==> src/rtl/wishbone_host_master_if.sv <==
// Wishbone bus bundle between the SD host master and the controller's slave port.
// Signal names follow the master's point of view.
interface wishbone_host_master_if;
    logic         strobe_o;
    logic         we_o;
    logic [4:0]   adr_o;
    logic [127:0] wb_data_o;
    logic [127:0] wb_data_i;
    logic         ack_i;
    logic         error_i;

    modport master (
        output strobe_o,
        output we_o,
        output adr_o,
        output wb_data_o,
        input  wb_data_i,
        input  ack_i,
        input  error_i
    );

    modport slave (
        input  strobe_o,
        input  we_o,
        input  adr_o,
        input  wb_data_o,
        output wb_data_i,
        output ack_i,
        output error_i
    );
endinterface

==> src/rtl/wishbone_host_master.sv <==
// Single-transfer Wishbone master for the SD host controller slave port.
// One request in, one response out; execute addresses use a two-phase ack.
module wishbone_host_master #(
    parameter int TIMEOUT = 1024,
    parameter int TW      = 11
) (
    input  logic         clock,
    input  logic         reset,
    input  logic         req_valid,
    output logic         req_ready,
    input  logic         req_we,
    input  logic [4:0]   req_adr,
    input  logic [127:0] req_data,
    output logic         rsp_valid,
    output logic [127:0] rsp_data,
    output logic         rsp_error,
    output logic         rsp_timeout,
    wishbone_host_master_if.master bus
);

    typedef enum logic [2:0] {
        IDLE,
        XFER,
        EXEC_LOW,
        EXEC_WAIT,
        RESP
    } state_t;

    localparam logic [TW-1:0] CNT_LAST = TW'(TIMEOUT - 1);

    state_t        state_q, state_d;
    logic [TW-1:0] cnt_q, cnt_d;
    logic          strobe_q, strobe_d;
    logic          we_q, we_d;
    logic [4:0]    adr_q, adr_d;
    logic [127:0]  wdat_q, wdat_d;
    logic          rsp_valid_d;
    logic [127:0]  rsp_data_d;
    logic          rsp_error_d;
    logic          rsp_timeout_d;

    logic          done;
    logic [127:0]  done_data;
    logic          done_err;
    logic          done_to;
    logic          cnt_last;
    logic          cnt_first;
    logic          is_exec;

    assign cnt_last  = (cnt_q == CNT_LAST);
    assign cnt_first = (cnt_q == '0);
    assign is_exec   = we_q && ((adr_q == 5'd16) || (adr_q == 5'd19));

    always_comb begin
        state_d       = state_q;
        cnt_d         = cnt_q;
        strobe_d      = strobe_q;
        we_d          = we_q;
        adr_d         = adr_q;
        wdat_d        = wdat_q;
        rsp_valid_d   = 1'b0;
        rsp_data_d    = rsp_data;
        rsp_error_d   = rsp_error;
        rsp_timeout_d = rsp_timeout;
        done          = 1'b0;
        done_data     = '0;
        done_err      = 1'b0;
        done_to       = 1'b0;

        unique case (state_q)
            IDLE: begin
                if (req_valid) begin
                    we_d     = req_we;
                    adr_d    = req_adr;
                    wdat_d   = req_data;
                    strobe_d = 1'b1;
                    cnt_d    = '0;
                    state_d  = XFER;
                end
            end
            XFER: begin
                cnt_d = cnt_q + 1'b1;
                // The slave is still leaving IDLE on the first cycle.
                if (bus.ack_i && !cnt_first) begin
                    if (is_exec) begin
                        cnt_d   = '0;
                        state_d = EXEC_LOW;
                    end else begin
                        done      = 1'b1;
                        done_data = we_q ? '0 : bus.wb_data_i;
                        done_err  = bus.error_i;
                    end
                end else if (cnt_last) begin
                    done     = 1'b1;
                    done_err = 1'b1;
                    done_to  = 1'b1;
                end
            end
            EXEC_LOW: begin
                cnt_d = cnt_q + 1'b1;
                if (!bus.ack_i) begin
                    cnt_d   = '0;
                    state_d = EXEC_WAIT;
                end else if (cnt_last) begin
                    done     = 1'b1;
                    done_err = 1'b1;
                    done_to  = 1'b1;
                end
            end
            EXEC_WAIT: begin
                cnt_d = cnt_q + 1'b1;
                if (bus.ack_i) begin
                    done     = 1'b1;
                    done_err = bus.error_i;
                end else if (cnt_last) begin
                    done     = 1'b1;
                    done_err = 1'b1;
                    done_to  = 1'b1;
                end
            end
            RESP: begin
                state_d = IDLE;
            end
            default: begin
                state_d = IDLE;
            end
        endcase

        if (done) begin
            strobe_d      = 1'b0;
            we_d          = 1'b0;
            rsp_valid_d   = 1'b1;
            rsp_data_d    = done_data;
            rsp_error_d   = done_err;
            rsp_timeout_d = done_to;
            state_d       = RESP;
        end
    end

    always_ff @(posedge clock) begin
        if (reset) begin
            state_q     <= IDLE;
            cnt_q       <= '0;
            strobe_q    <= 1'b0;
            we_q        <= 1'b0;
            adr_q       <= '0;
            wdat_q      <= '0;
            rsp_valid   <= 1'b0;
            rsp_data    <= '0;
            rsp_error   <= 1'b0;
            rsp_timeout <= 1'b0;
        end else begin
            state_q     <= state_d;
            cnt_q       <= cnt_d;
            strobe_q    <= strobe_d;
            we_q        <= we_d;
            adr_q       <= adr_d;
            wdat_q      <= wdat_d;
            rsp_valid   <= rsp_valid_d;
            rsp_data    <= rsp_data_d;
            rsp_error   <= rsp_error_d;
            rsp_timeout <= rsp_timeout_d;
        end
    end

    assign req_ready     = (state_q == IDLE);
    assign bus.strobe_o  = strobe_q;
    assign bus.we_o      = we_q;
    assign bus.adr_o     = adr_q;
    assign bus.wb_data_o = wdat_q;

endmodule

==> src/flat_wrapper.sv <==
// flat-port wrapper written by rule: the top's interface ports become plain ports
module wishbone_host_master_flat 
#(
    parameter int TIMEOUT = 1024,
    parameter int TW      = 11
)
  (clock, reset, req_valid, req_ready, req_we, req_adr, req_data, rsp_valid, rsp_data, rsp_error, rsp_timeout, bus_strobe_o, bus_we_o, bus_adr_o, bus_wb_data_o, bus_wb_data_i, bus_ack_i, bus_error_i);
  wishbone_host_master_if bus_i ();
  input  logic clock;
  input  logic reset;
  input  logic req_valid;
  output logic req_ready;
  input  logic req_we;
  input  logic [4:0] req_adr;
  input  logic [127:0] req_data;
  output logic rsp_valid;
  output logic [127:0] rsp_data;
  output logic rsp_error;
  output logic rsp_timeout;
  output wire logic [$bits(bus_i.strobe_o)-1:0] bus_strobe_o;
  output wire logic [$bits(bus_i.we_o)-1:0] bus_we_o;
  output wire logic [$bits(bus_i.adr_o)-1:0] bus_adr_o;
  output wire logic [$bits(bus_i.wb_data_o)-1:0] bus_wb_data_o;
  input wire logic [$bits(bus_i.wb_data_i)-1:0] bus_wb_data_i;
  input wire logic [$bits(bus_i.ack_i)-1:0] bus_ack_i;
  input wire logic [$bits(bus_i.error_i)-1:0] bus_error_i;
  assign bus_strobe_o = bus_i.strobe_o;
  assign bus_we_o = bus_i.we_o;
  assign bus_adr_o = bus_i.adr_o;
  assign bus_wb_data_o = bus_i.wb_data_o;
  assign bus_i.wb_data_i = bus_wb_data_i;
  assign bus_i.ack_i = bus_ack_i;
  assign bus_i.error_i = bus_error_i;
  wishbone_host_master #(.TIMEOUT(TIMEOUT), .TW(TW)) u_core (.clock(clock), .reset(reset), .req_valid(req_valid), .req_ready(req_ready), .req_we(req_we), .req_adr(req_adr), .req_data(req_data), .rsp_valid(rsp_valid), .rsp_data(rsp_data), .rsp_error(rsp_error), .rsp_timeout(rsp_timeout), .bus(bus_i));
endmodule
==> config.mk <==
export PLATFORM = asap7
export DESIGN_NAME = wishbone_host_master_flat
export DESIGN_NICKNAME = d
export VERILOG_FILES = /design/src/rtl/wishbone_host_master_if.sv /design/src/rtl/wishbone_host_master.sv /design/src/flat_wrapper.sv
export SDC_FILE = /design/constraint.sdc
export NUM_CORES = 1
export LEC_CHECK = 0
export BUFFER_PORTS_ARGS = -buffer_cell BUFx4_ASAP7_75t_R
export CELL_PAD_IN_SITES_DETAIL_PLACEMENT = 0
export CELL_PAD_IN_SITES_GLOBAL_PLACEMENT = 2
export CORE_AREA = 1.2 1.2 24.1 24.3
export CORNER = BC
export DETAILED_ROUTE_END_ITERATION = 7
export DIE_AREA = 0 0 25.3 25.5
export GPL_TIMING_DRIVEN = 0
export PLACE_DENSITY_LB_ADDON = 0.05
export SLEW_MARGIN = 10
export SYNTH_ARGS = -nofsm -noshare
export SYNTH_HDL_FRONTEND = slang
export SYNTH_SLANG_ARGS = --single-unit
==> constraint.sdc <==
# times in ps, capacitances in fF
create_clock -name clock -period 250 [get_ports clock]
set_input_delay 50 -clock clock [delete_from_list [all_inputs] [get_ports clock]]
set_output_delay 50 -clock clock [all_outputs]
set_load 3 [all_outputs]
==> metrics.md, run 1 <==
| Metric | Value |
|---|---|
| Vias in the first global route | 12.1k |
| Die area | 645 um^2 |
| Power Density | 26,800 nW/um^2 |
| WL/cell | 2.64 um |
| Final min period | 244 ps |
| PortBufs | 532 |
| Setup ws final | 5.92 ps |
| Final cycle utilization of the critical path | 0.976 |
| Most frequent cells in the layout | BUFx4, INVx1, DFFHQNx1 |
| Core Region | 524 um^2 |
| Dpl hpwl | 4.05 mm |
| CTS buffer count | 17 |
| Root Driver | BUFx8 |
| Slew HR | 0.849 |
| Die width | 25.3 um |
| Pre-CTS setup slack | -12.5 ps |
| Worst-path clk slew | 14 ps |
| Syn_area_per_cell | 0.138 um^2 |
| Initial Util | 0.297 |
| Final net count | 2,068 |
| Io pins | 534 |
| H-tree levels | 1 |
| CP arrival | 304 ps |
| Status | completed |
| Overall routing resource usage | 0.0935 |
| Placed Cells incl. Taps | 1,829 |
| Post-synth cell types | 32 |
| Via count | 13.1k |
| Syn_nets | 1,394 |
| Final Setup Violations | 0 |
| Maximum clock frequency | 4100 MHz |
| Final count of hold timing violations | 0 |
| Post-synthesis sequential area ratio | 0.524 |
| Antenna Nets Post-Route | 0 |
| Slew Limit Fails | 0 |
| Final GP Congestion | 0.579 |
| Crit-path max FO | 10 |
| Vias per inst | 6.61 |
| Critical setup path kind | flip-flop to flip-flop |
| Leakage power | 150 nW |
| CP required | 310 ps |
| P&R area growth vs syn | 48.8% |
| GRT Residual Overflow | 0 |
| Max-cap violations | 0 |
| Post-synthesis async set-or-reset flop share | 0 |
| Main synth FF type | DFFHQNx1 |
| N_diodes | 0 |
| Largest net degree at the start of global routing | 29 |
| Global-route wire length before repair | 7.42 mm |
| Fraction of layout cells with a size suffix above 1 | 0.565 |
| Iter 0 DRT Violations | 242 |
| Critical path startpoint category | flip-flop |
| Hold Crit Class | primary input to flip-flop |
| Pre-antenna DRT Iters | 4 |
| CTS tree | built |
| # DRC | 0 |
| Yosys reg bits | 280 |
| Synth Cell Area | 156 um^2 |
| Worst-margin pin slew | 48.4 ps |
| Post-route insts no fill | 1,981 |
| Synthesized instance count | 1,127 |
| Clock Tree Buf Depth | 3 |
| TritonCTS sink count | 280 |
| Routed Wire Length | 5.23 mm |
| Worst vdd ir | 9.33 mV |
| Setup crit end kind | flip-flop |
| Commonest non-fill, non-tap cell in the layout | BUFx4 |
| Die height | 25.5 um |
| Clock skew | 6.32 ps |
| Final Power | 6.21 mW |
| Worst-skew pair later-pin latency | 67 ps |
| Row count | 85 |
| RSZ-0062 raised after global routing | yes |
| Synth warn | 1 |
==> area by class of cell <==
class | count | area, um^2
Clock inverter | 3 | 0.219
Inverter | 279 | 12.2
Sequential cell | 280 | 81.7
Fill cell | 2720 | 293
Tap cell | 170 | 4.96
Timing Repair Buffer | 657 | 63.6
Clock buffer | 26 | 6.84
Multi-Input combinational cell | 477 | 54.6
Buffer | 89 | 7.55
==> synth_stat cells (2+ instances only) <==
cell type / n / share of area
DFFHQNx1: 280 / 0.52
INVx1: 279 / 0.078
AO21x1: 139 / 0.078
OA211x2: 137 / 0.10
AO22x2: 90 / 0.084
BUFx2: 81 / 0.038
AO22x1: 39 / 0.033
BUFx6f: 9 / 0.0084
AND3x1: 8 / 0.0045
AND4x1: 8 / 0.0052
OR3x1: 7 / 0.0039
NAND2x1: 6 / 0.0034
OAI21x1: 6 / 0.0045
AND2x2: 5 / 0.0028
OR4x1: 4 / 0.0026
AOI21x1: 3 / 0.0022
NOR2x1: 3 / 0.0017
XNOR2x2: 3 / 0.0031
AND5x1: 2 / 0.0015
AO32x1: 2 / 0.0015
NAND3x1: 2 / 0.0021
OR4x2: 2 / 0.0015
OR5x1: 2 / 0.0015
XOR2x2: 2 / 0.0021
==> registers in the layout, summed over array words and instances, names as in the netlist <==
register              cells
u_core.rsp_timeout        1
u_core.rsp_data         128
u_core.state_q            3
u_core.bus.we_o           1
u_core.bus.strobe_o       1
u_core.rsp_error          1
u_core.rsp_valid          1
u_core.cnt_q             11
u_core.bus.adr_o          5
u_core.bus.wb_data_o    128
==> path summary, 6_finish.rpt <==
path,start,endpoint,slack [ps],cells after the start
worst min-delay path,bus_wb_data_i[78],u_core.rsp_data[78]$_SDFFE_PP0P_,3,2
worst min register to register,u_core.rsp_error$_SDFFE_PP0P_,u_core.rsp_error$_SDFFE_PP0P_,36,1
worst max register to register,u_core.cnt_q[1]$_SDFFE_PP0P_,u_core.rsp_data[41]$_SDFFE_PP0P_,6,7
worst max-delay path,u_core.cnt_q[1]$_SDFFE_PP0P_,u_core.rsp_data[41]$_SDFFE_PP0P_,6,7
==> routing by layer <==
metal | wire length, um | share of wire | global-route usage
M7 | 0 | 0 | 0
M6 | 0 | 0 | 0
M5 | 447 | 0.086 | 0.0444
M4 | 718 | 0.14 | 0.0615
M3 | 2070 | 0.40 | 0.160
M2 | 1990 | 0.38 | 0.200
==> through the flow <==
stage / hold WS [ps] / util / area [um^2] / TNS, ps
after detailed placement: 35.6 / 0.410 / 215 / -985
after global routing: 0.103 / 0.442 / 232 / -39.8
final: 3.12 / 0.442 / 232 / 0
after CTS: 0.0274 / 0.438 / 230 / 0
after floorplan: 34.4 / - / 156 / 0
after global placement: 35.4 / 0.410 / 215 / -969
==> worst max-delay path, cell delays in order, from the launching register on <==
cell	delay, ps
DFFHQNx2	49
OR4x2	33
OR5x1	35
AO221x2	32
AND3x4	26
BUFx12f	17
BUFx6f	18
AO22x2	20
==> what timing repair did <==
item,4_1_cts,5_1_grt
pin swaps,2,0
hold endpoints to repair,99,13
setup buffers,1,12
hold buffers,99,13
setup endpoints to repair,100,97
gates resized for setup,11,4
==> power by group <==
part	switching [mW]	total, mW	internal, mW
sequential	0.0883	2.29	2.20
combinational	1.19	2.52	1.33
clock	0.631	1.40	0.774
total	1.91	6.21	4.31
==> logic make-up (layout without fill, tap and decap cells) <==
family                 count (synthesis)  count (layout)  share of synthesized area
AO/OA/AOI/OAI                        421             421                      0.312
buffers and inverters                370            1054                      0.126
flip-flops                           280             280                      0.524
AND/OR/NAND/NOR                       51              51                     0.0319
XOR/XNOR                               5               5                    0.00515
No activity file was read; power rests on OpenSTA's default activity.
==> run 2: changes to the inputs <==
--- a/config.mk
+++ b/config.mk
@@ -13,7 +13,8 @@
 export DETAILED_ROUTE_END_ITERATION = 7
 export DIE_AREA = 0 0 25.3 25.5
 export GPL_TIMING_DRIVEN = 0
-export PLACE_DENSITY_LB_ADDON = 0.05
+export PLACE_DENSITY = 0.85
+export SKIP_CTS_REPAIR_TIMING = 1
 export SLEW_MARGIN = 10
 export SYNTH_ARGS = -nofsm -noshare
 export SYNTH_HDL_FRONTEND = slang
==> run 2 against run 1 <==
  * Maximum frequency shrank 1.7%
  * Via count up 1.3%
  * Wire length shrank 0.90%
  * Worst setup slack lost 4.2 ps
  * Combinational power is 2% higher
  * Critical endpoint is now u_core.rsp_data[15]$_SDFFE_PP0P_
  * Clock-buffer cell count decreased by 1
  * Clock power about the same
  * Non-clock buffer count up 17
==> metrics.md, run 2 (synthesis gave the netlist of run 1 again) <==
| Metric | Value |
|---|---|
| Placed Area | 215 um^2 |
| M2 WL | 1.95 mm |
| N_diodes | 0 |
| Psw | 1.93 mW |
| Final instance area | 233 um^2 |
| Io pins | 534 |
| Pre-antenna DRT Iters | 6 |
| CP arrival | 308 ps |
| Antenna Nets Post-Route | 0 |
| Worst-path clk slew | 15 ps |
| Vias in the first global route | 11.6k |
| Placed Cells incl. Taps | 1,829 |
| Fraction of layout cells with a size suffix above 1 | 0.569 |
| Leakage power | 151 nW |
| Final count of hold timing violations | 0 |
| # fillers | 2,464 |
| M4 wire length | 974 um |
| Clk pwr share | 0.221 |
| Via count | 13.3k |
| Maximum clock frequency | 4030 MHz |
| Final Util | 0.444 |
| Root Driver | BUFx8 |
| Worst vdd ir | 7.62 mV |
| Global-route wire length before repair | 7.27 mm |
| Core Region | 524 um^2 |
| Hold Crit Class | primary input to flip-flop |
| TritonCTS sink count | 280 |
| Slew HR | 0.861 |
| Final Setup Violations | 0 |
| Worst-skew pair later-pin latency | 68 ps |
| Clock skew | 6.97 ps |
| Die area | 645 um^2 |
| Die height | 25.5 um |
| Final cycle utilization of the critical path | 0.993 |
| Overall routing resource usage | 0.0909 |
| Die width | 25.3 um |
| Max-cap violations | 0 |
| Power Density | 26,700 nW/um^2 |
| Routed Wire Length | 5.18 mm |
| Sw frac | 0.309 |
| Crit-path leading delay family | simple AND/OR/NAND/NOR gates |
| Seq pwr share | 0.367 |
| Slew Limit Fails | 0 |
| CP bufs+invs | 2 |
| Clock Tree Buf Depth | 3 |
| WL/cell | 2.59 um |
| Largest stage delay, worst path | 48 ps |
| Initial Util | 0.297 |
| Commonest non-fill, non-tap cell in the layout | BUFx4 |
| H-tree levels | 1 |
| M3 wire length | 1.99 mm |
| Row count | 85 |
| Vias per inst | 6.64 |
| GRT Residual Overflow | 0 |
| Final GP Congestion | 0.618 |
| Dpl hpwl | 4.09 mm |
| Worst-margin pin slew | 44.5 ps |
| Status | completed |
| CTS buffer count | 17 |
| Reg area | 81.7 um^2 |
| Critical path startpoint category | flip-flop |
| P&R area growth vs syn | 49.6% |
| Int Pwr | 4.30 mW |
| Critical setup path kind | flip-flop to flip-flop |
| CP required | 310 ps |
| CTS tree | built |
| RSZ-0062 raised after global routing | yes |
| # DRC | 0 |
| Iter 0 DRT Violations | 226 |
| Multi-input gate area | 54.6 um^2 |
| Critical path cell sequence | OR4x1 -> OR5x1 -> AO221x2 -> AND3x4 -> BUFx12f -> BUFx6f -> AO22x2 |
| Largest net degree at the start of global routing | 24 |
| Most frequent cells in the layout | BUFx4, INVx1, DFFHQNx1 |
| PortBufs | 532 |
| Setup crit end kind | flip-flop |
| Crit-path slowest cell | DFFHQNx2 |
| Post-route insts no fill | 1,997 |
| Final min period | 248 ps |
| Comb power frac | 0.412 |
| Crit-path max FO | 10 |
| Final net count | 2,085 |
[run 2: stage by stage]
step | hold WS [ps] | setup TNS, ps | setup WS [ps] | total power, mW
after floorplan | 34.4 | 0 | 10.3 | 3.96
after global routing | -0.0543 | -95.2 | -5.04 | 6.41
final | 0.664 | 0 | 1.69 | 6.23
after CTS | -2.70 | -884 | -70.5 | 6.16
after detailed placement | 36.0 | -756 | -10.5 | 4.81
after global placement | 36.1 | -828 | -11.2 | 4.81
[run 2: layer usage]
metal  GRT usage  share of wire  vias to the layer above
M6             0              0                        0
M5        0.0291          0.050                        6
M4        0.0820           0.19                      221
M7             0              0                        -
M1             -              -                     5156
M3         0.145           0.38                     1051
M2         0.199           0.38                     6825
[run 2: path summary, 6_finish.rpt]
| kind | start | end | slack [ps] | depth (start not counted) |
|---|---|---|---|---|
| max | u_core.cnt_q[4]$_SDFFE_PP0P_ | u_core.rsp_data[15]$_SDFFE_PP0P_ | 2 | 7 |
| min | bus_wb_data_i[78] | u_core.rsp_data[78]$_SDFFE_PP0P_ | 0.7 | 2 |
| max reg2reg | u_core.cnt_q[4]$_SDFFE_PP0P_ | u_core.rsp_data[15]$_SDFFE_PP0P_ | 2 | 7 |
| min reg2reg | u_core.rsp_error$_SDFFE_PP0P_ | u_core.rsp_error$_SDFFE_PP0P_ | 36 | 1 |
[run 2: power groups by stage]
stage	sequential [mW]	combinational, mW	clock (mW)
floorplan	2.34	1.62	0
global placement	2.35	2.46	0
detailed placement	2.34	2.47	0
CTS	2.29	2.48	1.39
global route	2.29	2.67	1.45
finish	2.29	2.56	1.38
[run 2: cell type report]
class / instances / share of cell area
clock buffers: 25 / 0.0284
plain buffers: 89 / 0.0329
flip-flops and latches: 280 / 0.351
well taps: 170 / 0.0213
inverters: 279 / 0.0524
multi-input cells: 477 / 0.234
repair buffers: 674 / 0.279
clock inverters: 3 / 0.00125
[run 2: worst reg2reg max path: cells and delay by family, from the launching register on]
kind                   cells  stage delay [ps]
and+or+nand+nor            3               99
DFF                        1               48
buffers and inverters      2               39
AOI/OAI and AO/OA          2               55
==> run 3: changes to the inputs <==
==> constraint.sdc (replaced) <==
# times in ps, capacitances in fF
create_clock -name clock -period 230 [get_ports clock]
set_input_delay 46 -clock clock [delete_from_list [all_inputs] [get_ports clock]]
set_output_delay 46 -clock clock [all_outputs]
set_load 3 [all_outputs]
==> run 3 against run 2 <==
  * The flow now finishes with violations (setup timing)
  * Wire length up 0.64%
  * Sequential share of layout area decreased by 0.42 points
  * Hold slack better by 1.0 ps
  * Sequential power rose by 8.7%
  * Critical path type unchanged
  * Largest power group unchanged
==> metrics.md, run 3 (synthesis gave the netlist of run 1 again) <==
| Metric | Value |
|---|---|
| Critical setup path kind | flip-flop to flip-flop |
| Slew Limit Fails | 0 |
| Final count of hold timing violations | 0 |
| Fraction of layout cells with a size suffix above 1 | 0.575 |
| Via count | 13.4k |
| N_diodes | 0 |
| Min-Delay Startpoint | req_data[66] |
| Clock skew | 6.99 ps |
| Worst-path clk slew | 19 ps |
| Io pins | 534 |
| Leakage power | 154 nW |
| Worst vdd ir | 7.22 mV |
| Max-cap violations | 0 |
| Final Power | 6.87 mW |
| Final GP Congestion | 0.628 |
| Commonest non-fill, non-tap cell in the layout | BUFx4 |
| TritonCTS sink count | 280 |
| Cell mode on critical path | BUFx6f |
| Root Driver | BUFx8 |
| Power Density | 29,100 nW/um^2 |
| Largest stage delay, worst path | 49 ps |
| Slew HR | 0.865 |
| Reg-to-Reg Start | u_core.cnt_q[0]$_SDFFE_PP0P_ |
| Crit-path max FO | 10 |
| Vias in the first global route | 11.7k |
| Setup TNS | -2016 ps |
| M4 wire length | 970 um |
| Largest net degree at the start of global routing | 24 |
| Die area | 645 um^2 |
| Critical path cell sequence | OR4x2 -> OR5x1 -> AO221x2 -> AND3x4 -> BUFx6f -> BUFx6f -> AO22x2 |
| Final min period | 250 ps |
| CTS buffer count | 17 |
| M2 WL | 1.93 mm |
| H-tree levels | 1 |
| Most frequent cells in the layout | BUFx4, INVx1, DFFHQNx1 |
| Final cycle utilization of the critical path | 1.09 |
| Status | finished, violations left |
| CP bufs+invs | 2 |
| Core Region | 524 um^2 |
| Pre-antenna DRT Iters | 4 |
| Setup ws final | -20.1 ps |
| WL/cell | 2.58 um |
| Antenna Nets Post-Route | 0 |
| # fillers | 2,524 |
| Iter 0 DRT Violations | 229 |
| RSZ-0062 raised after global routing | yes |
| Hold Crit Class | primary input to flip-flop |
| Setup crit end kind | flip-flop |
| Dpl hpwl | 4.05 mm |
| CTS tree | built |
| Final net count | 2,105 |
| GRT Residual Overflow | 0 |
| M3 wire length | 2.01 mm |
| Maximum clock frequency | 4000 MHz |
| Crit-path slowest cell | DFFHQNx2 |
| Global-route wire length before repair | 7.27 mm |
| P&R area growth vs syn | 51.4% |
| Clock Tree Buf Depth | 3 |
| CP required | 290 ps |
| Routed Wire Length | 5.21 mm |
| Overall routing resource usage | 0.0904 |
| Crit-path leading delay family | simple AND/OR/NAND/NOR gates |
| Final Setup Violations | 131 |
| Critical path startpoint category | flip-flop |
| Crit path launch | u_core.cnt_q[0]$_SDFFE_PP0P_ |
| Vias per inst | 6.65 |
| CP arrival | 311 ps |
| PortBufs | 532 |
| Initial Util | 0.297 |
| Placed Cells incl. Taps | 1,829 |
| Post-route insts no fill | 2,018 |
| Worst-margin pin slew | 43.2 ps |
| Pre-CTS setup slack | -23.3 ps |
| # DRC | 0 |
| Die width | 25.3 um |
| Die height | 25.5 um |
| Worst-skew pair later-pin latency | 65 ps |
| Failing checks | setup timing |
| Row count | 85 |
run 3: cell count changes in the layout (fill, tap and decap cells not counted), sizes merged:
cell  before  now
BUF      788  809
run 3: final cells by class:
cell class	count	area, um^2	area share
Multi-Input combinational cell	477	54.6	0.232
Inverter	279	12.2	0.0518
Tap cell	170	4.96	0.0210
Sequential cell	280	81.7	0.347
Clock buffer	26	6.49	0.0275
Buffer	91	8.82	0.0374
Timing Repair Buffer	692	66.7	0.283
Clock inverter	3	0.248	0.00105
run 3: worst paths after layout:
check / slack, ps / to / cells after the start
worst max-delay path: -20 / u_core.rsp_data[21]$_SDFFE_PP0P_ / 7
worst min-delay path: 2 / u_core.bus.wb_data_o[66]$_SDFFE_PP0P_ / 2
worst max register to register: -20 / u_core.rsp_data[21]$_SDFFE_PP0P_ / 7
worst min register to register: 37 / u_core.rsp_error$_SDFFE_PP0P_ / 1
run 3: through the flow:
stage	hold WS, ps	instance area, um^2	util
after global routing	0.00496	236	0.450
after CTS	-3.63	222	0.423
after global placement	35.5	215	0.410
after detailed placement	36.8	215	0.410
after floorplan	34.4	156	-
final	1.71	236	0.450
run 3: report_power, final:
part	internal (mW)	switching [mW]
sequential	2.39	0.0978
combinational	1.58	1.34
clock	0.786	0.676
total	4.76	2.11
run 3: worst register-to-register path, stage delays in order (launching register included):
cell	delay, ps
DFFHQNx2	49
OR4x2	37
OR5x1	42
AO221x2	32
AND3x4	23
BUFx6f	20
BUFx6f	19
AO22x2	23
run 3: per-layer routing:
layer | part of all wire | global-route usage
M3 | 0.39 | 0.147
M6 | 0 | 0
M7 | 0 | 0
M4 | 0.19 | 0.0801
M5 | 0.057 | 0.0304
M2 | 0.37 | 0.194
